[src/rtl/obi_mem_arbiter.sv]
// Two-requester OBI arbiter (fetch m0, MEM m1) onto one shared memory port, with in-order response routing.
// Build option: OBI_ARB_ROUND_ROBIN_EN selects round-robin arbitration; otherwise m1 has fixed priority over m0.
module obi_mem_arbiter #(
    parameter int unsigned ADDR_WIDTH      = 32,
    parameter int unsigned DATA_WIDTH      = 32,
    parameter int unsigned MAX_OUTSTANDING = 2
) (
    input  logic                    clk_i,
    input  logic                    rstn_i,
    input  logic                    m0_req_i,
    output logic                    m0_gnt_o,
    input  logic [ADDR_WIDTH-1:0]   m0_addr_i,
    output logic                    m0_rvalid_o,
    output logic [DATA_WIDTH-1:0]   m0_rdata_o,
    output logic                    m0_err_o,
    input  logic                    m1_req_i,
    output logic                    m1_gnt_o,
    input  logic [ADDR_WIDTH-1:0]   m1_addr_i,
    input  logic                    m1_we_i,
    input  logic [DATA_WIDTH-1:0]   m1_wdata_i,
    input  logic [DATA_WIDTH/8-1:0] m1_be_i,
    output logic                    m1_rvalid_o,
    output logic [DATA_WIDTH-1:0]   m1_rdata_o,
    output logic                    m1_err_o,
    output logic                    s_req_o,
    output logic [ADDR_WIDTH-1:0]   s_addr_o,
    output logic                    s_we_o,
    output logic [DATA_WIDTH-1:0]   s_wdata_o,
    output logic [DATA_WIDTH/8-1:0] s_be_o,
    input  logic                    s_gnt_i,
    input  logic                    s_rvalid_i,
    input  logic [DATA_WIDTH-1:0]   s_rdata_i,
    input  logic                    s_err_i,
    output logic                    unexp_rsp_o
);

    localparam int unsigned BE_W  = DATA_WIDTH / 8;
    localparam int unsigned PTR_W = (MAX_OUTSTANDING > 1) ? $clog2(MAX_OUTSTANDING) : 1;
    localparam int unsigned CNT_W = $clog2(MAX_OUTSTANDING + 1);

    typedef enum logic [1:0] {
        ARB_FREE    = 2'd0,
        ARB_HELD_M0 = 2'd1,
        ARB_HELD_M1 = 2'd2
    } arb_state_e;

    arb_state_e                 state_q, state_d;
    logic                       sel_m1;
    logic                       sel_req;
    logic                       fifo_full;
    logic                       fifo_empty;
    logic                       push;
    logic                       pop;
    logic                       head_m1;
    logic [MAX_OUTSTANDING-1:0] owner_q;
    logic [PTR_W-1:0]           wr_ptr_q;
    logic [PTR_W-1:0]           rd_ptr_q;
    logic [CNT_W-1:0]           cnt_q;
    logic                       unexp_q;

    function automatic logic [PTR_W-1:0] ptr_inc(input logic [PTR_W-1:0] p);
        return (p == PTR_W'(MAX_OUTSTANDING - 1)) ? '0 : p + PTR_W'(1);
    endfunction

`ifdef OBI_ARB_ROUND_ROBIN_EN
    // Tie-break preference: set means m1 wins the next simultaneous request.
    logic rr_m1_q;

    always_ff @(posedge clk_i or negedge rstn_i) begin
        if (!rstn_i) begin
            rr_m1_q <= 1'b0;
        end else if (push) begin
            rr_m1_q <= ~sel_m1;
        end
    end
`endif

    // Lock state register: holds the presented requester while the address phase is ungranted.
    always_ff @(posedge clk_i or negedge rstn_i) begin
        if (!rstn_i) begin
            state_q <= ARB_FREE;
        end else begin
            state_q <= state_d;
        end
    end

    always_comb begin
        sel_m1  = 1'b0;
        sel_req = 1'b0;
        state_d = state_q;
        case (state_q)
            ARB_HELD_M0: begin
                sel_m1  = 1'b0;
                sel_req = m0_req_i;
            end
            ARB_HELD_M1: begin
                sel_m1  = 1'b1;
                sel_req = m1_req_i;
            end
            default: begin
                sel_req = m0_req_i | m1_req_i;
`ifdef OBI_ARB_ROUND_ROBIN_EN
                sel_m1  = (m0_req_i & m1_req_i) ? rr_m1_q : m1_req_i;
`else
                sel_m1  = m1_req_i;
`endif
            end
        endcase
        if (sel_req && !fifo_full) begin
            if (s_gnt_i) begin
                state_d = ARB_FREE;
            end else begin
                state_d = sel_m1 ? ARB_HELD_M1 : ARB_HELD_M0;
            end
        end
    end

    // Address phase: full FIFO is judged on registered occupancy so a same-cycle pop never feeds gnt.
    assign fifo_empty = (cnt_q == '0);
    assign fifo_full  = (cnt_q == CNT_W'(MAX_OUTSTANDING));
    assign s_req_o    = sel_req & ~fifo_full;
    assign s_addr_o   = sel_m1 ? m1_addr_i : m0_addr_i;
    assign s_we_o     = sel_m1 & m1_we_i;
    assign s_wdata_o  = sel_m1 ? m1_wdata_i : '0;
    assign s_be_o     = sel_m1 ? m1_be_i : {BE_W{1'b1}};
    assign push       = s_req_o & s_gnt_i;
    assign m0_gnt_o   = push & ~sel_m1;
    assign m1_gnt_o   = push & sel_m1;

    // Response phase: steer to the oldest outstanding owner; stray responses are dropped.
    assign pop         = s_rvalid_i & ~fifo_empty;
    assign head_m1     = owner_q[rd_ptr_q];
    assign m0_rvalid_o = pop & ~head_m1;
    assign m1_rvalid_o = pop & head_m1;
    assign m0_err_o    = pop & ~head_m1 & s_err_i;
    assign m1_err_o    = pop & head_m1 & s_err_i;
    assign m0_rdata_o  = s_rdata_i;
    assign m1_rdata_o  = s_rdata_i;
    assign unexp_rsp_o = unexp_q;

    // Owner FIFO and sticky stray-response flag.
    always_ff @(posedge clk_i or negedge rstn_i) begin
        if (!rstn_i) begin
            owner_q  <= '0;
            wr_ptr_q <= '0;
            rd_ptr_q <= '0;
            cnt_q    <= '0;
            unexp_q  <= 1'b0;
        end else begin
            if (push) begin
                owner_q[wr_ptr_q] <= sel_m1;
                wr_ptr_q          <= ptr_inc(wr_ptr_q);
            end
            if (pop) begin
                rd_ptr_q <= ptr_inc(rd_ptr_q);
            end
            if (push && !pop) begin
                cnt_q <= cnt_q + CNT_W'(1);
            end else if (pop && !push) begin
                cnt_q <= cnt_q - CNT_W'(1);
            end
            if (s_rvalid_i && fifo_empty) begin
                unexp_q <= 1'b1;
            end
        end
    end

endmodule

[config.mk]
export PLATFORM = ihp-sg13g2
export DESIGN_NAME = obi_mem_arbiter
export DESIGN_NICKNAME = d
export VERILOG_FILES = /design/src/rtl/obi_mem_arbiter.sv
export SDC_FILE = /design/constraint.sdc
export NUM_CORES = 1
export LEC_CHECK = 0
export ABC_AREA = 1
export BUFFER_PORTS_ARGS = -buffer_cell sg13g2_buf_2
export CAP_MARGIN = 20
export CORE_MARGIN = 17
export CORE_UTILIZATION = 29
export CTS_CLUSTER_DIAMETER = 80
export DETAILED_ROUTE_END_ITERATION = 7
export GPL_ROUTABILITY_DRIVEN = 0
export PLACE_DENSITY = 0.82
export SYNTH_ARGS = -nofsm -noshare
export SYNTH_HDL_FRONTEND = slang
export SYNTH_SLANG_ARGS = --single-unit
export TNS_END_PERCENT = 1
[constraint.sdc]
create_clock -name clk_i -period 1.6 [get_ports clk_i]
set_input_delay 0.48 -clock clk_i [delete_from_list [all_inputs] [get_ports clk_i]]
set_output_delay 0.48 -clock clk_i [all_outputs]
set_load 0.01 [all_outputs]
==> impl_metrics.tcl, run 1 <==
set metrics [dict create \
    status "complete, no violations" \
    clock_latency_ps 170 \
    grt_max_degree 9 \
    avgSynthCellArea_um2 11.8 \
    critPathBufInv 3 \
    antenna_cells 0 \
    setup_viol 0 \
    crit_path_cell_trace "buf_2, nand2_2, nand2_2, buf_2, mux2_1, buf_2" \
    first_global_vias 1668 \
    p_seq_share_pct 22.6 \
    worst_pin_slew_ps 228 \
    dr.pass1.iters 4 \
    dp_slack_ps -61.4 \
    slew_headroom_pct 90.9 \
    die_h_um 125 \
    critPathSlowestCell "mux2_1" \
    path_max_fanout 8 \
    cts_root_buf "buf_4" \
    avgViaCountPerCell 4.66 \
    pwr_density_cell_nw_per_um2 533 \
    ys.flop_type "dfrbpq_1" \
    start_util_pct 30.5 \
    critPathTopFamily "buffers and inverters" \
    ios 281 \
    seq_area_frac_synth_pct 18.3 \
    cts_made_buffers 3 \
    drtAntennaViolNets 0 \
    wl_per_cell_um 27.1 \
    drt_wl_total_mm 9.34 \
    drc 0 \
    max_stage_delay_ps 200 \
    holdWs_ps 290 \
    synth_top_cell_area_share_pct 24.1 \
    synthDistinctLibCells 23 \
    via_count 1606 \
    htreeDepth 1 \
    grt_pass1_wl_mm 12.8 \
    fmax_ghz 0.634 \
    layout_min_cycle_time_ps 1580 \
    synth_common_cells "64 x buf_1, 33 x nor2b_1, 32 x mux2_1" \
    coreArea_um2 7890 \
    end_kind "output port" \
    synth_most_common_cell "buf_1" \
    io_buffers 184 \
    die_area_um2 15600 \
    cap_violations 0 \
    power_leakage_nw 281 \
    rsz0062_at_grt "true" \
    ys_warn_count 1 \
    yosysTopAreaCell "mux2_1" \
    nets 486 \
    fanout_violations 0 \
    start_kind "input port" \
    switchingPower_mw 0.765 \
    final-max-slew-violation-count 0 \
    dr.first_iter.drc_count 77 \
    num_rows 23 \
    worstSetupPathType "input port to output port" \
    grt_overflow 0 \
    yosys_register_bits 9 \
    clockBufferDepth 2 \
    hpwl_mm 8.37 \
    p_sw_share_pct 36.1 \
    dieWidth_um 125 \
    clkPwrFrac_pct 5.8 \
    cts_tree "done" \
    area_growth_pct 65.2 \
    synth_fp_nets 344 \
    post-route-period-util_pct 98.6 \
    synth_area_um2 2410 \
    power_frac_comb_pct 71.7 \
    clk_pin_slew_worst_paths_ps 40 \
    cts.sinks 9 \
    cts_hold_buf 0 \
    fin_worst_skew_ps 4.61 \
    crit_required_ps 1120 \
    fin_tns_setup_ps 0 \
    worst_slack_ps 22.1 \
    antenna_found_initial 0 \
    ir_drop_mv 3.93 \
    grt_use_total_pct 7.48 \
    synthCells 204 \
    path_common_cell "buf_2" \
    synth_top_cells_by_area "mux2_1 24%, buf_1 19%, dfrbpq_1 18%" \
    taps 0 \
    crit_arrival_ps 1100 \
    hold_viol 0 \
    holdCritPathClass "flop to flop" \
    drive_above_1_share_pct 64.6 \
    p_int_mw 1.35 \
]
layout make-up:
| cell class | instances | area [um2] |
|---|---|---|
| Sequential cell | 9 | 441 |
| Inverter | 12 | 87.1 |
| Clock buffer | 3 | 43.5 |
| Multi-Input combinational cell | 111 | 1360 |
| Fill cell | 468 | 3910 |
| Clock inverter | 1 | 5.44 |
| Timing Repair Buffer | 209 | 2040 |
sequential cells by signal, indices dropped and copies added, names as in the netlist:
name and flops:
cnt_q 2, owner_q 2, rd_ptr_q 1, state_q 2, unexp_rsp_o 1, wr_ptr_q 1
routing by layer:
metal,wire (um),share of wire [%],track usage [%]
Metal5,7,0.075,0
Metal4,190,2.0,0.607
Metal3,4830,52,13.1
Metal2,4310,46,16.7
through the flow:
step | power (mW) | util [%] | instances | cell area [um2]
detailed placement | 1.88 | 48.0 | 340 | 3790
CTS | 2.03 | 49.1 | 346 | 3870
global route | 2.25 | 50.4 | 345 | 3970
global placement | 1.84 | 48.0 | 340 | 3790
floorplan | 1.28 | - | 204 | 2410
finish | 2.12 | 50.4 | 345 | 3970
power by group through the flow:
stage	Combinational [mW]	Clock, mW	Sequential (mW)
6_report	1.52	0.122	0.478
5_1_grt	1.63	0.133	0.486
4_1_cts	1.43	0.125	0.478
3_5_place_dp	1.39	0	0.485
3_3_place_gp	1.36	0	0.477
2_1_floorplan	0.809	0	0.471
layout by cell type (no fill, tap or decap):
master,n
a21o_1,1
a21oi_2,1
a22oi_1,1
buf_1,10
buf_16,2
buf_2,191
buf_4,3
buf_8,6
dfrbpq_1,9
inv_1,9
inv_2,2
inv_4,1
inv_8,1
mux2_1,32
nand2_1,7
nand2_2,7
nand2b_1,5
nand2b_2,2
nand3_1,4
nand4_1,2
nor2_1,5
nor2_2,1
nor2b_1,27
nor2b_2,6
nor3_1,2
o21ai_1,4
xnor2_1,4
kinds of logic after synthesis:
logic type	share of synthesized area [%]
flip-flops	18.3
XOR/XNOR	2.41
AND/OR/NAND/NOR	25.9
buffers and inverters	26.1
multiplexers	24.1
AO/OA/AOI/OAI	3.09
path summary, 6_finish.rpt:
check,startpoint,endpoint,slack (ps),depth (start not counted)
max,m1_req_i,s_addr_o[10],20,6
min,unexp_rsp_o,unexp_rsp_o,290,1
max reg2reg,cnt_q[0],cnt_q[1],460,7
min reg2reg,unexp_rsp_o,unexp_rsp_o,290,1
max in group asynchronous,rstn_i,owner_q[1],840,2
min in group asynchronous,rstn_i,unexp_rsp_o,470,1
timing repair:
| item | CTS | global route |
|---|---|---|
| pin swaps | 1 | 2 |
| gates resized for setup | 5 | 15 |
| setup endpoints to repair | 27 | 33 |
| setup buffers | 2 | 0 |
Power figures use the tool's default switching activity.
==> run 2: changes to the inputs <==
--- a/config.mk
+++ b/config.mk
@@ -5,15 +5,13 @@
 export SDC_FILE = /design/constraint.sdc
 export NUM_CORES = 1
 export LEC_CHECK = 0
-export ABC_AREA = 1
 export BUFFER_PORTS_ARGS = -buffer_cell sg13g2_buf_2
-export CAP_MARGIN = 20
 export CORE_MARGIN = 17
 export CORE_UTILIZATION = 29
 export CTS_CLUSTER_DIAMETER = 80
 export DETAILED_ROUTE_END_ITERATION = 7
 export GPL_ROUTABILITY_DRIVEN = 0
-export PLACE_DENSITY = 0.82
+export PLACE_DENSITY = 0.83
 export SYNTH_ARGS = -nofsm -noshare
 export SYNTH_HDL_FRONTEND = slang
 export SYNTH_SLANG_ARGS = --single-unit
==> run 2 against run 1 <==
Compared with the run above:
- the flow now finishes with violations (setup timing)
- clock power is essentially flat
- critical path depth increased by 2
- first-iteration DRC count fell by 48%
- die area decreased by 1.8%
- combinational power grew 41%
- sequential share of layout area fell by 0.31 points
- clock-buffer cell count is the same
- via count up 0.12%
- sequential power increased by 3%
- critical endpoint is now s_addr_o[8]
- highest routed layer unchanged
==> impl_metrics.tcl, run 2 <==
set metrics [dict create \
    worst_slack_ps -94.8 \
    drive_above_1_share_pct 61.5 \
    taps 0 \
    cap_violations 0 \
    yosysTopAreaCell "mux2_1" \
    highest_layer "Metal5" \
    worst_pin_slew_ps 228 \
    first_global_vias 1826 \
    setup_viol 58 \
    ios 281 \
    ys.flop_type "dfrbpq_1" \
    drt_wl_total_mm 9.19 \
    power_leakage_nw 271 \
    post-route-period-util_pct 106 \
    fanout_violations 0 \
    area_growth_pct 74.0 \
    ys_warn_count 1 \
    io_buffers 184 \
    synth_fp_nets 332 \
    worstSetupPathType "input port to output port" \
    drtAntennaViolNets 0 \
    final_common_cell "buf_2" \
    cts_root_buf "buf_4" \
    htreeDepth 1 \
    nets 476 \
    synth_most_common_cell "buf_1" \
    largestRegisters "cnt_q: 2 flops, owner_q: 2 flops, state_q: 2 flops" \
    avgSynthCellArea_um2 12.2 \
    slew_headroom_pct 90.9 \
    grt_overflow 0 \
    synthCells 192 \
    antenna_found_initial 0 \
    final_cell_mix "187 x buf_2, 37 x mux2_1, 34 x and2_1, 10 x buf_1, 9 x dfrbpq_1" \
    hpwl_mm 8.24 \
    clock_latency_ps 170 \
    grt_pass1_wl_mm 13.2 \
    fin_worst_skew_ps 5.10 \
    coreArea_um2 7760 \
    end_kind "output port" \
    wl_per_cell_um 27.4 \
    holdWs_ps 287 \
    crit_required_ps 1120 \
    dieWidth_um 124 \
    die_area_um2 15400 \
    fmax_ghz 0.590 \
    synth_common_cells "64 x buf_1, 37 x mux2_1, 34 x and2_1" \
    antenna_cells 0 \
    grt_use_total_pct 7.74 \
    ir_drop_mv 8.77 \
    clockBufferDepth 2 \
    violations "setup timing" \
    cts_tree "done" \
    yosys_register_bits 9 \
    avgViaCountPerCell 4.80 \
    wirelength_metal2_mm 4.65 \
    final-max-slew-violation-count 0 \
    path_max_fanout 8 \
    cts_hold_buf 0 \
    synth_area_um2 2350 \
    clk_pin_slew_worst_paths_ps 30 \
    drc 0 \
    wl_metal3_mm 4.50 \
    synthDistinctLibCells 21 \
    fin_tns_setup_ps -3360 \
    num_rows 23 \
    wl_metal4_um 37 \
    status "complete, but fails checks" \
    dr.first_iter.drc_count 40 \
    cts.sinks 9 \
    grt_max_degree 9 \
    dr.pass1.iters 4 \
    die_h_um 124 \
    pwr_density_cell_nw_per_um2 677 \
    layout_min_cycle_time_ps 1690 \
    hold_viol 0 \
    rsz0062_at_grt "true" \
    start_kind "input port" \
    cts_made_buffers 3 \
    crit_arrival_ps 1210 \
    holdCritPathClass "flop to flop" \
    synth_top_cell_area_share_pct 28.6 \
    via_count 1608 \
    start_util_pct 30.2 \
    seq_area_frac_synth_pct 18.8 \
    synth_top_cells_by_area "mux2_1 29%, buf_1 20%, dfrbpq_1 19%" \
]
-- run 2: cell types whose count changed after synthesis, moves of 4 or more --
cell	previous run	this run
inv_1	8	2
nand3_1	4	0
and2_1	0	34
nand2_2	7	0
mux2_1	32	37
nor2b_1	33	4
nand2_1	7	2
-- run 2: kinds of logic (layout without fill, tap and decap cells) --
family,Yosys count,in the layout,share of synthesized area [%]
DFF,9,9,18.8
AOI/OAI and AO/OA,7,7,3.09
muxes,37,37,28.6
and+or+nand+nor,60,60,22.9
xor gates and xnor gates,5,5,3.09
buffers and inverters,74,217,23.6
-- run 2: final cells by class --
cell class | instances | area (um2)
repair buffers | 211 | 2220
inverters | 2 | 10.9
fillers | 447 | 3680
multi-input cells | 109 | 1360
clock buffers | 3 | 43.5
clock inverters | 1 | 5.44
flip-flops and latches | 9 | 441
-- run 2: what timing repair did --
item	CTS	global route
setup buffers	2	0
gates cloned	0	0
setup endpoints to repair	71	71
pin swaps	20	2
gates resized for setup	19	1
-- run 2: where the power goes --
| part | internal [mW] | switching [mW] | total (mW) |
|---|---|---|---|
| registers | 0.436 | 0.0563 | 0.492 |
| logic | 1.35 | 0.802 | 2.15 |
| clock network | 0.0705 | 0.0510 | 0.122 |
| total | 1.86 | 0.909 | 2.77 |
-- run 2: metal layers --
| metal | GRT usage, % | vias to the layer above |
|---|---|---|
| Metal1 | - | 855 |
| Metal2 | 17.8 | 738 |
| Metal3 | 13.5 | 13 |
| Metal4 | 0.124 | 2 |
| Metal5 | 0 | - |
-- run 2: critical path: stages --
cell and delay (ps):
buf_16 50, nor2_2 20, o21ai_1 110, buf_4 140, buf_16 80, buf_16 70
mux2_1 160, buf_2 90
-- run 2: through the flow --
step	instances	util [%]	setup slack [ps]	area, um2	total power, mW
finish	335	52.6	-94.8	4090	2.77
global route	335	52.6	-160	4090	2.93
CTS	335	52.5	-120	4080	2.78
detailed placement	329	48.6	-327	3770	2.34
global placement	328	48.5	-115	3760	2.31
floorplan	192	-	23.1	2350	1.51
-- run 2: worst paths after layout --
| kind | to | from | cells after the start | slack (ps) |
|---|---|---|---|---|
| max in group asynchronous | rd_ptr_q | rstn_i | 2 | 860 |
| min in group asynchronous | cnt_q[1] | rstn_i | 1 | 510 |
| hold reg to reg | unexp_rsp_o | unexp_rsp_o | 1 | 290 |
| setup / recovery | s_addr_o[8] | m1_req_i | 8 | -90 |
| setup reg to reg | owner_q[1] | state_q[0] | 5 | 580 |
| hold / removal | unexp_rsp_o | unexp_rsp_o | 1 | 290 |
==> run 3: changes to the inputs <==
--- a/config.mk
+++ b/config.mk
@@ -7,11 +7,11 @@
 export LEC_CHECK = 0
 export BUFFER_PORTS_ARGS = -buffer_cell sg13g2_buf_2
 export CORE_MARGIN = 17
-export CORE_UTILIZATION = 29
+export CORE_UTILIZATION = 26
 export CTS_CLUSTER_DIAMETER = 80
 export DETAILED_ROUTE_END_ITERATION = 7
 export GPL_ROUTABILITY_DRIVEN = 0
-export PLACE_DENSITY = 0.83
+export PLACE_DENSITY = 0.78
 export SYNTH_ARGS = -nofsm -noshare
 export SYNTH_HDL_FRONTEND = slang
 export SYNTH_SLANG_ARGS = --single-unit
==> constraint.sdc (replaced) <==
create_clock -name clk_i -period 1.5 [get_ports clk_i]
set_input_delay 0.45 -clock clk_i [delete_from_list [all_inputs] [get_ports clk_i]]
set_output_delay 0.45 -clock clk_i [all_outputs]
set_load 0.01 [all_outputs]
==> run 3 against run 2 <==
Compared with the run above:
- the run still ends with setup timing unresolved
- combinational power hardly changed
- final area is 2.8% lower
- worst hold slack hardly changed
- non-clock buffer count is 1 lower
- critical endpoint is now s_wdata_o[24]
- largest cell class unchanged
- largest power group unchanged
==> impl_metrics.tcl, run 3 (synthesis results as in run 2) <==
set metrics [dict create \
    fanout_violations 0 \
    clock_latency_ps 160 \
    grt-busiest-layer "Metal2" \
    fmax_ghz 0.625 \
    antenna_cells 0 \
    violations "setup timing" \
    cts_tree "done" \
    largestRegisters "cnt_q: 2 flops, owner_q: 2 flops, state_q: 2 flops" \
    io_buffers 184 \
    grt_max_degree 9 \
    final_common_cell "buf_2" \
    utilization_pct 46.3 \
    cts_hold_buf 0 \
    cts.sinks 9 \
    drt_wl_total_mm 9.05 \
    hpwl_mm 8.20 \
    status "complete, but fails checks" \
    rsz0062_at_grt "true" \
    start_util_pct 27.4 \
    final-max-slew-violation-count 0 \
    cap_violations 0 \
    ios 281 \
    die_area_um2 16600 \
    num_rows 24 \
    cts_root_buf "buf_4" \
    cts_made_buffers 3 \
    nets 475 \
    worstSetupPathType "input port to output port" \
    path_max_fanout 8 \
    grt_overflow 0 \
    coreArea_um2 8580 \
    power_leakage_nw 323 \
    ir_drop_mv 4.06 \
    dieWidth_um 129 \
    first_global_vias 1740 \
    wl_per_cell_um 27.1 \
    fin_worst_skew_ps 2.05 \
    hold_viol 0 \
    gr-usage-metal3_pct 12.9 \
    antenna_found_initial 0 \
    final_cell_mix "189 x buf_2, 37 x mux2_1, 34 x and2_1, 10 x buf_1, 9 x dfrbpq_1" \
    dr.first_iter.drc_count 75 \
    drc 0 \
    critPathSlowestCell "buf_2" \
    die_h_um 129 \
    grt_use_total_pct 6.82 \
    avgViaCountPerCell 4.73 \
    via_count 1580 \
    slew_headroom_pct 89.3 \
    area_growth_pct 69.1 \
    htreeDepth 1 \
    crit_path_cell_trace "buf_16, nor2_2, o21ai_1, buf_2, buf_8, buf_16, and2_1, buf_2" \
    dr.pass1.iters 4 \
    start_kind "input port" \
    max_stage_delay_ps 160 \
    post-route-period-util_pct 107 \
    end_kind "output port" \
    metal4_usage_pct 0.0575 \
    worst_slack_ps -101 \
    clk_pin_slew_worst_paths_ps 40 \
    worst_pin_slew_ps 268 \
    layout_min_cycle_time_ps 1600 \
    holdCritPathClass "flop to flop" \
    pwr_density_cell_nw_per_um2 700 \
    drtAntennaViolNets 0 \
    grt.metal2_usage_pct 14.5 \
    grt_pass1_wl_mm 12.4 \
    fillers 529 \
    fin_tns_setup_ps -5560 \
    crit_required_ps 1050 \
    taps 0 \
    crit_arrival_ps 1150 \
    clockBufferDepth 2 \
    drive_above_1_share_pct 61.1 \
    setup_viol 71 \
]
## run 3: timing repair
action,in CTS,in global routing
setup buffers,3,0
gates cloned,0,0
pin swaps,14,1
resized for setup,17,0
setup endpoints to repair,71,71
## run 3: path summary, 6_finish.rpt
path / startpoint / to / cells past startpoint / slack, ps
setup reg to reg: state_q[1] / state_q[0] / 8 / 370
max in group asynchronous: rstn_i / state_q[1] / 2 / 810
hold / removal: unexp_rsp_o / unexp_rsp_o / 1 / 290
setup / recovery: m1_req_i / s_wdata_o[24] / 8 / -100
hold reg to reg: unexp_rsp_o / unexp_rsp_o / 1 / 290
min in group asynchronous: rstn_i / wr_ptr_q / 1 / 480
## run 3: area by class of cell
class / count / area (um2) / share of cell area [%]
Timing Repair Buffer: 210 / 2110 / 53.2
Multi-Input combinational cell: 109 / 1360 / 34.2
Sequential cell: 9 / 441 / 11.1
Clock buffer: 3 / 43.5 / 1.10
Inverter: 2 / 10.9 / 0.274
Clock inverter: 1 / 5.44 / 0.137
## run 3: power by group
group	internal, mW	total (mW)	switching [mW]
registers	0.465	0.521	0.0561
logic	1.30	2.13	0.828
clock network	0.0752	0.127	0.0516
total	1.84	2.78	0.936
## run 3: worst max-delay path, delay by kind of cell
family	cells	cell delay, ps
AO/OA/AOI/OAI	1	150
buffers and inverters	5	460
AND/OR/NAND/NOR	2	100
## run 3: layer usage
layer,vias to the layer above,wire length [um],share of wire (%)
Metal5,-,0,0
Metal4,0,52,0.57
Metal3,10,4960,55
Metal2,716,4040,45
Metal1,854,-,-
## run 3: per-stage QoR
step	cell area, um2	power [mW]	setup slack, ps	hold slack [ps]	std cells
4_1_cts	3970	2.80	-121	288	334
3_3_place_gp	3720	2.40	-144	278	326
6_report	3970	2.78	-101	287	334
5_1_grt	3970	2.96	-165	304	334
2_1_floorplan	2360	1.63	21.0	268	192
3_5_place_dp	3720	2.43	-251	276	327
